<file path="src/rtl/plate_array.sv">
// plate_array: pressure-plate controller for the game playfield.
//
// Tracks the foot point of two player sprites against NUM_PLATES rectangular
// floor plates. Each plate has a per-frame debounce FSM (IDLE/HELD with a
// hold/release counter) and a momentary, latching or toggle output mode.
//
// Optional feature macro: PLATE_PLAYER_MASK_EN
//   defined   -> adds input player_mask; only enabled players occupy a plate
//   undefined -> every player activates every plate
//
// Ports:
//   Clk, Reset_n          clock, asynchronous active-low reset
//   frame_tick            one-cycle pulse per frame; occupancy sampled only here
//   p0_x/p0_y, p1_x/p1_y  player centres (10 bit)
//   p0_h, p1_h            player sprite heights (7 bit)
//   plate_x, plate_y      top-left corner per plate, plate k at [10k+9:10k]
//   plate_mode            2 bits per plate: 00 momentary, 01 latch, 10 toggle,
//                         11 momentary
//   clear                 per-plate output clear, acts in any cycle
//   player_mask           (optional) bit 2k enables p0, bit 2k+1 enables p1
//   plate_on              registered plate outputs
//   press_pulse           one-cycle pulse the cycle after each press event
//   any_on                registered OR of next-state plate_on
module plate_array #(
  parameter int unsigned NUM_PLATES  = 3,
  parameter int unsigned HOLD_CYCLES = 4,
  parameter int unsigned PLATE_W     = 20,
  parameter int unsigned PLATE_H     = 10
) (
  input  logic                    Clk,
  input  logic                    Reset_n,
  input  logic                    frame_tick,
  input  logic [9:0]              p0_x,
  input  logic [9:0]              p0_y,
  input  logic [9:0]              p1_x,
  input  logic [9:0]              p1_y,
  input  logic [6:0]              p0_h,
  input  logic [6:0]              p1_h,
  input  logic [10*NUM_PLATES-1:0] plate_x,
  input  logic [10*NUM_PLATES-1:0] plate_y,
  input  logic [2*NUM_PLATES-1:0] plate_mode,
  input  logic [NUM_PLATES-1:0]   clear,
`ifdef PLATE_PLAYER_MASK_EN
  input  logic [2*NUM_PLATES-1:0] player_mask,
`endif
  output logic [NUM_PLATES-1:0]   plate_on,
  output logic [NUM_PLATES-1:0]   press_pulse,
  output logic                    any_on
);

  typedef enum logic {StIdle, StHeld} state_e;

  localparam logic [3:0]  HoldCnt = 4'(HOLD_CYCLES);
  localparam logic [10:0] PlateW  = 11'(PLATE_W);
  localparam logic [10:0] PlateH  = 11'(PLATE_H);

  // ---------------------------------------------------------------------------
  // Foot points. All arithmetic at 11 bits so nothing wraps at screen edges.
  // ---------------------------------------------------------------------------
  logic [6:0]  p0_half, p1_half;
  logic [10:0] p0_sum, p1_sum;
  logic [10:0] p0_fx, p0_fy, p1_fx, p1_fy;
  logic        p0_valid, p1_valid;

  always_comb begin
    p0_half  = p0_h >> 1;
    p1_half  = p1_h >> 1;
    p0_sum   = {1'b0, p0_y} + {4'b0, p0_half};
    p1_sum   = {1'b0, p1_y} + {4'b0, p1_half};
    // A foot point above row 0 would underflow; such a player hits nothing.
    p0_valid = (p0_sum >= 11'd5);
    p1_valid = (p1_sum >= 11'd5);
    p0_fx    = {1'b0, p0_x};
    p1_fx    = {1'b0, p1_x};
    p0_fy    = p0_sum - 11'd5;
    p1_fy    = p1_sum - 11'd5;
  end

  // ---------------------------------------------------------------------------
  // Per-plate hit test and occupancy
  // ---------------------------------------------------------------------------
  logic [NUM_PLATES-1:0] hit0, hit1, occ;
  logic [10:0]           px, py, px_end, py_end;
  logic [2*NUM_PLATES-1:0] en_mask;

`ifdef PLATE_PLAYER_MASK_EN
  assign en_mask = player_mask;
`else
  assign en_mask = '1;
`endif

  always_comb begin
    hit0   = '0;
    hit1   = '0;
    occ    = '0;
    px     = '0;
    py     = '0;
    px_end = '0;
    py_end = '0;
    for (int k = 0; k < int'(NUM_PLATES); k++) begin
      px      = {1'b0, plate_x[10*k +: 10]};
      py      = {1'b0, plate_y[10*k +: 10]};
      px_end  = px + PlateW;
      py_end  = py + PlateH;
      hit0[k] = p0_valid && (p0_fx >= px) && (p0_fx < px_end) &&
                (p0_fy >= py) && (p0_fy < py_end);
      hit1[k] = p1_valid && (p1_fx >= px) && (p1_fx < px_end) &&
                (p1_fy >= py) && (p1_fy < py_end);
      // Two players on one plate are still a single occupancy.
      occ[k]  = (hit0[k] && en_mask[2*k]) || (hit1[k] && en_mask[2*k+1]);
    end
  end

  // ---------------------------------------------------------------------------
  // Debounce FSM: state/counter registers
  // ---------------------------------------------------------------------------
  state_e                state_q [NUM_PLATES];
  state_e                state_d [NUM_PLATES];
  logic [3:0]            cnt_q   [NUM_PLATES];
  logic [3:0]            cnt_d   [NUM_PLATES];
  logic [NUM_PLATES-1:0] press, release_ev;
  logic [3:0]            cnt_inc;

  always_ff @(posedge Clk or negedge Reset_n) begin
    if (!Reset_n) begin
      for (int k = 0; k < int'(NUM_PLATES); k++) begin
        state_q[k] <= StIdle;
        cnt_q[k]   <= '0;
      end
    end else begin
      for (int k = 0; k < int'(NUM_PLATES); k++) begin
        state_q[k] <= state_d[k];
        cnt_q[k]   <= cnt_d[k];
      end
    end
  end

  // Next-state: the counter measures consecutive ticks that disagree with the
  // current state; any agreeing tick restarts it.
  always_comb begin
    press      = '0;
    release_ev = '0;
    cnt_inc    = '0;
    for (int k = 0; k < int'(NUM_PLATES); k++) begin
      state_d[k] = state_q[k];
      cnt_d[k]   = cnt_q[k];
      if (frame_tick) begin
        cnt_inc = cnt_q[k] + 4'd1;
        unique case (state_q[k])
          StIdle: begin
            if (occ[k]) begin
              if (cnt_inc == HoldCnt) begin
                press[k]   = 1'b1;
                state_d[k] = StHeld;
                cnt_d[k]   = '0;
              end else begin
                cnt_d[k] = cnt_inc;
              end
            end else begin
              cnt_d[k] = '0;
            end
          end
          StHeld: begin
            if (!occ[k]) begin
              if (cnt_inc == HoldCnt) begin
                release_ev[k] = 1'b1;
                state_d[k]    = StIdle;
                cnt_d[k]      = '0;
              end else begin
                cnt_d[k] = cnt_inc;
              end
            end else begin
              cnt_d[k] = '0;
            end
          end
        endcase
      end
    end
  end

  // ---------------------------------------------------------------------------
  // Output mode logic
  // ---------------------------------------------------------------------------
  logic [NUM_PLATES-1:0] on_d;
  logic [1:0]            mode;
  logic                  is_latch, is_toggle;

  always_comb begin
    on_d      = plate_on;
    mode      = '0;
    is_latch  = 1'b0;
    is_toggle = 1'b0;
    for (int k = 0; k < int'(NUM_PLATES); k++) begin
      mode      = plate_mode[2*k +: 2];
      is_latch  = (mode == 2'b01);
      is_toggle = (mode == 2'b10);
      // Release only matters for momentary (00 and 11).
      if (release_ev[k] && !is_latch && !is_toggle) begin
        on_d[k] = 1'b0;
      end
      if (clear[k]) begin
        on_d[k] = 1'b0;
      end
      // A press overrides a same-cycle clear.
      if (press[k]) begin
        on_d[k] = is_toggle ? ~plate_on[k] : 1'b1;
      end
    end
  end

  always_ff @(posedge Clk or negedge Reset_n) begin
    if (!Reset_n) begin
      plate_on    <= '0;
      press_pulse <= '0;
      any_on      <= 1'b0;
    end else begin
      plate_on    <= on_d;
      press_pulse <= press;
      any_on      <= |on_d;
    end
  end

endmodule

</file>
<file path="config.mk">
export PLATFORM = ihp-sg13g2
export DESIGN_NAME = plate_array
export DESIGN_NICKNAME = d
export VERILOG_FILES = /design/src/rtl/plate_array.sv
export SDC_FILE = /design/constraint.sdc
export NUM_CORES = 1
export LEC_CHECK = 0
export ABC_AREA = 1
export BUFFER_PORTS_ARGS = -buffer_cell sg13g2_buf_2
export CAP_MARGIN = 20
export CORE_MARGIN = 24
export CORE_UTILIZATION = 60
export DETAILED_ROUTE_END_ITERATION = 7
export GPL_TIMING_DRIVEN = 0
export PLACE_DENSITY = 0.84
export SLEW_MARGIN = 20
export SYNTH_ARGS = -nofsm -noshare
export SYNTH_HDL_FRONTEND = slang
export SYNTH_SLANG_ARGS = --single-unit
</file>
<file path="constraint.sdc">
create_clock -name Clk -period 4.6 [get_ports Clk]
set_input_delay 0.92 -clock Clk [delete_from_list [all_inputs] [get_ports Clk]]
set_output_delay 0.92 -clock Clk [all_outputs]
set_load 0.01 [all_outputs]
</file>
# Word level (Yosys, flattened, before mapping)
# Cells that the tools add are included.
totals:
  latchBits: 0
  input_bits: 126
  elab_cells: 157
  reg_bits: 22
  memories: 0
  out_inout_bits: 7
  romBits: 0
  ram_bits: 0
op_classes:
  muxes: 54
  addsub: 13
  n_div: 0
  multipliers: 0
  n_eq_ne: 9
  shift: 0
  order_cmp: 26
  bitwise_logic: 6
  n_reduce_logical: 40
ops:
  columns: ["op", "count"]
  rows:
  - [">= comparator 11 x 10 -> 1 bit", 6]
  - ["less-than comparator 10 x 11 -> 1 bit", 6]
  - ["less-than comparator 11 bit", 6]
  - [">= comparator 10 bit", 6]
  - ["two-way mux 1 bit", 39]
  - ["two-way mux 4 bit", 9]
  - ["adder 10 x 4 -> 11 bit, second input constant", 3]
  - ["adder 10 x 5 -> 11 bit, second input constant", 3]
  - ["logical AND 1 bit", 30]
  - ["one-hot mux 4 bit (2 select lines)", 3]
  - ["adder 10 x 6 -> 11 bit", 2]
  - [">= comparator 11 x 3 -> 1 bit, second input constant", 2]
  - ["subtractor 11 x 3 -> 11 bit, second input constant", 2]
  - ["adder 4 x 1 -> 4 bit, second input constant", 3]
  - ["== test 4 x 3 -> 1 bit, second input constant", 3]
  - ["== test 2 x 1 -> 1 bit, second input constant", 3]
  - ["== test 2 bit, second input constant", 3]
  - ["logical NOT 1 bit", 6]
  - ["NOT 1 bit", 6]
  - ["one-hot mux 1 bit (2 select lines)", 3]
  - ["logical OR 1 bit", 3]
  - ["OR reduction 3 bit", 1]

# Logic depth before layout (Yosys ltp)
depth:
  word_depth: 16
  depth_mapped: 28
  mapped_depth_nobuf: 27

# Worst setup path before layout
# OpenSTA, ideal clock, no wires.
synth_timing:
  path_kind: "input port to flip-flop"
  startpoint: "input p0_y[2]"
  endpoint: "register cnt_q[2] (netlist name)"
  n_path_buf: 2
  path_slack_ps: 1759
  arrival_ps: 2711
  setup_ps: 130
  stages: 21
  cell_sequence: "xor2_1 > nand3_1 > nand3_1 > buf_8 > nand2_2 > nand2b_2 > a21oi_2 > nand3_1 > buf_4 > nor2_2 > nand2_2 > nand2_2 > nand2_2 > a21oi_1 > nand2_1 > nand2_1 > nand3_1 > nand2_2 > xnor2_1 > nand3_1 > o21ai_1"
synth_via:
  elab_chain_cells: 9
synth_lines:
  columns: ["element", "line", "rtl"]
  rows:
  - ["start, declared", "34", "input logic [9:0] p0_y,"]
  - ["adder 10 x 6 -> 11 bit *", "68", "p0_sum = {1'b0, p0_y} + {4'b0, p0_half};"]
  - ["parallel branches: the longest is 4 deep, another holds subtractor 11 x 3 -> 11 bit", null, null]
  - ["logical AND 1 bit *", "106", "(p0_fy >= py) && (p0_fy < py_end);"]
  - ["logical OR 1 bit *", "110", "occ[k] = (hit0[k] && en_mask[2*k]) || (hit1[k] && en_mask[2*k+1]);"]
  - ["two-way mux 4 bit, on equally long branches", "164, 151", null]
  - ["one-hot mux 4 bit (2 select lines) *", "149", "unique case (state_q[k])"]
  - ["end signal, assigned by index", "133", "cnt_q[k] <= cnt_d[k];"]
  - ["end, declared", "119", "logic [3:0] cnt_q [NUM_PLATES];"]
# Every way passes the cells marked *.
# A chain may end at the register's enable or synchronous reset.

# Worst setup path in the final report
layout_timing:
  startpoint: "input p0_y[0]"
  endpoint: "register cnt_q[10] (netlist name)"
# Same word-level chain as after synthesis.

==> metrics.yaml <==
dpl-instance-area_um2: 12200
dp_cells: 1356
clk_latency_ns: 0.20
fin_ws_ns: 1.22
layout-drive-gt1-share_pct: 12.6
netlist_area_um2: 11100
metal4_usage_pct: 0
vias: 7413
slew_headroom_pct: 89.0
syn_nets: 1355
metal2_length_mm: 13.3
wl_metal4_um: 949
core_um2: 18000
drv_fanout: 0
nWellTaps: 0
post-cts-setup-buffers: 0
layout.nets: 1489
crit_arrival_ns: 3.44
fp.dieH_um: 184
path_clk_slew_ns: 0.04
ys_types: 30
syn_to_final_growth_pct: 10.8
synthesis.instances: 1229
place_congestion: 0.536
rsz0062_at_grt: "no"
die_x_um: 184
ir_worst_vdd_v: 0.00198
cpPeakStageDelay_ns: 0.17
crit_top_cell: "nand2_2"
clock_skew_ns: 0.00533
setup_viol: 0
grt_pass1_vias: 7273
powerDensity_nw_per_um2: 81.8
worstMarginPinSlew_ns: 0.276
wire_per_inst_um: 18.7
core.rowCount: 35
max_freq_ghz: 0.296
start_kind: "input pin"
n_antenna_cell: 0
drt-initial-drc-count: 452
fin_cells: 1363
avgSynthCellArea_um2: 9.03
fin_tns_setup_ns: 0
cap_violations: 0
cts_root_buffer: "buf_4"
outcome: "finished clean"
portBuffers: 109
min_period_over_period_pct: 73.4
slew_viol_final: 0
worstPathRequired_ns: 4.67
postCtsHoldBufs: 0
viasPerCell: 5.44
ys_ff_latch: 22
die_area_um2: 33900
grt_max_degree: 9
hpwlAfterDp_mm: 22.5
use_metal3_pct: 16.1
clock-sinks: 22
ant_nets: 0
worst_path_max_delay_cell: "buf_1"
cts_resized: 0
gr-usage-metal2_pct: 25.0
tritoncts: "built"
antenna_found_initial: 0
seq_area_frac_synth_pct: 9.72
cts_buffers: 5
io_pins: 133
grtUsageTotal_pct: 10.1
hold_viol: 0
grt_most_used_layer: "Metal2"
initial_core_util_pct: 61.7
path_max_fanout: 8
criticalPathCategory: "in2reg"
dp_worst_setup_slack_ns: 1.05
htreeDepth: 2
grt_pass1_wl_mm: 41.5
ctsLongestPathBuffers: 2
cp-end-kind: "register"
hp-class: "reg2reg"
wl_metal3_mm: 11.3
yosys_warnings: 1
fin_crit_ns: 3.38
route.detailed.drc: 0
finalInstanceArea_um2: 12300
wl_mm: 25.5
power.leakage_nw: 388
overflow: 0
first_pass_iters: 4
[flip-flops by register name, indices dropped and copies added, names as in the netlist]
register	flops
cnt_q	12
any_on	1
state_q	3
press_pulse	3
plate_on	3
[kinds of logic after synthesis]
family / share of synthesized area (%)
flops: 9.72
simple gates: 51.8
xor+xnor: 10.2
compound gates: 17.4
buf+inv: 10.9
[critical path, delay by kind of cell]
family | cells | cell delay (ns)
buffers and inverters | 5 | 0.59
AO/OA/AOI/OAI | 3 | 0.27
AND/OR/NAND/NOR | 16 | 1.51
XOR/XNOR | 1 | 0.15
[area by class of cell]
cell class	count	area [um^2]
multi-input combinational	1002	8810
sequential	22	1080
clock inverter	2	10.9
fill	1112	5670
clock buffer	5	72.6
buffer	29	241
inverter	176	963
timing repair buffer	127	1120
[metal layers]
metal / vias to the layer above / share of wire [%]
Metal5: - / 0
Metal4: 0 / 3.7
Metal3: 188 / 44
Metal2: 3066 / 52
Metal1: 4159 / -
[synth_stat cells, drive strengths merged]
library cell  count  share of area [%]
nand2           427                 29
inv             176                8.7
nor2            153                 10
a21oi            78                6.4
nand3            74                6.1
a22oi            59                5.8
o21ai            58                4.7
xnor2            54                7.1
buf              29                2.2
nand2b           25                2.1
xor2             24                3.1
dfrbpq           22                9.7
nor3             16                1.4
nor2b            12               0.98
and2              6               0.49
nand4             5               0.49
nand3b            3               0.34
a21o              2               0.23
a221oi            2               0.26
or2               2               0.16
nor4              1              0.098
or3               1               0.11
[final timing paths]
| check | startpoint | to | slack (ns) | cells after the start |
|---|---|---|---|---|
| worst min-delay path | cnt_q[0]$_DFFE_PN0P_ | cnt_q[0]$_DFFE_PN0P_ | 0.31 | 2 |
| worst max-delay path | p0_y[0] | cnt_q[10]$_DFFE_PN0P_ | 1.22 | 25 |
| max in group asynchronous | Reset_n | cnt_q[1]$_DFFE_PN0P_ | 3.25 | 3 |
| worst min register to register | cnt_q[0]$_DFFE_PN0P_ | cnt_q[0]$_DFFE_PN0P_ | 0.31 | 2 |
| min in group asynchronous | Reset_n | press_pulse[0]$_DFF_PN0_ | 1.03 | 2 |
| worst max register to register | cnt_q[8]$_DFFE_PN0P_ | any_on$_DFF_PN0_ | 3.53 | 9 |
[where the power goes]
part	switching [mW]	internal, mW
Sequential	0.0105	0.305
Combinational	0.382	0.225
Clock	0.0432	0.0414
Total	0.435	0.571
[layout by cell type, fill, tap and decap left out, types with 2 or more instances in the layout]
master    synthesis  final
a21o_1            2      2
a21oi_1          77     77
a221oi_1          2      2
a22oi_1          59     59
and2_1            6      6
buf_1            26     44
buf_2             0    109
buf_4             2      7
dfrbpq_1         22     22
inv_1           173    175
inv_2             3      3
nand2_1         385    385
nand2_2          42     42
nand2b_1         24     24
nand3_1          74     74
nand3b_1          3      3
nand4_1           5      5
nor2_1          147    147
nor2_2            6      6
nor2b_1          12     12
nor3_1           14     14
nor3_2            2      2
o21ai_1          58     58
or2_1             2      2
xnor2_1          54     54
xor2_1           24     24
[through the flow]
| step | total power, mW | util (%) | hold WS (ns) |
|---|---|---|---|
| 2_1_floorplan | 0.755 | - | 0.272 |
| 3_3_place_gp | 0.892 | 67.2 | 0.290 |
| 3_5_place_dp | 0.918 | 68.0 | 0.293 |
| 4_1_cts | 1.00 | 68.4 | 0.307 |
| 5_1_grt | 1.10 | 68.4 | 0.329 |
| 6_report | 1.01 | 68.4 | 0.306 |
Power figures use the tool's default switching activity.
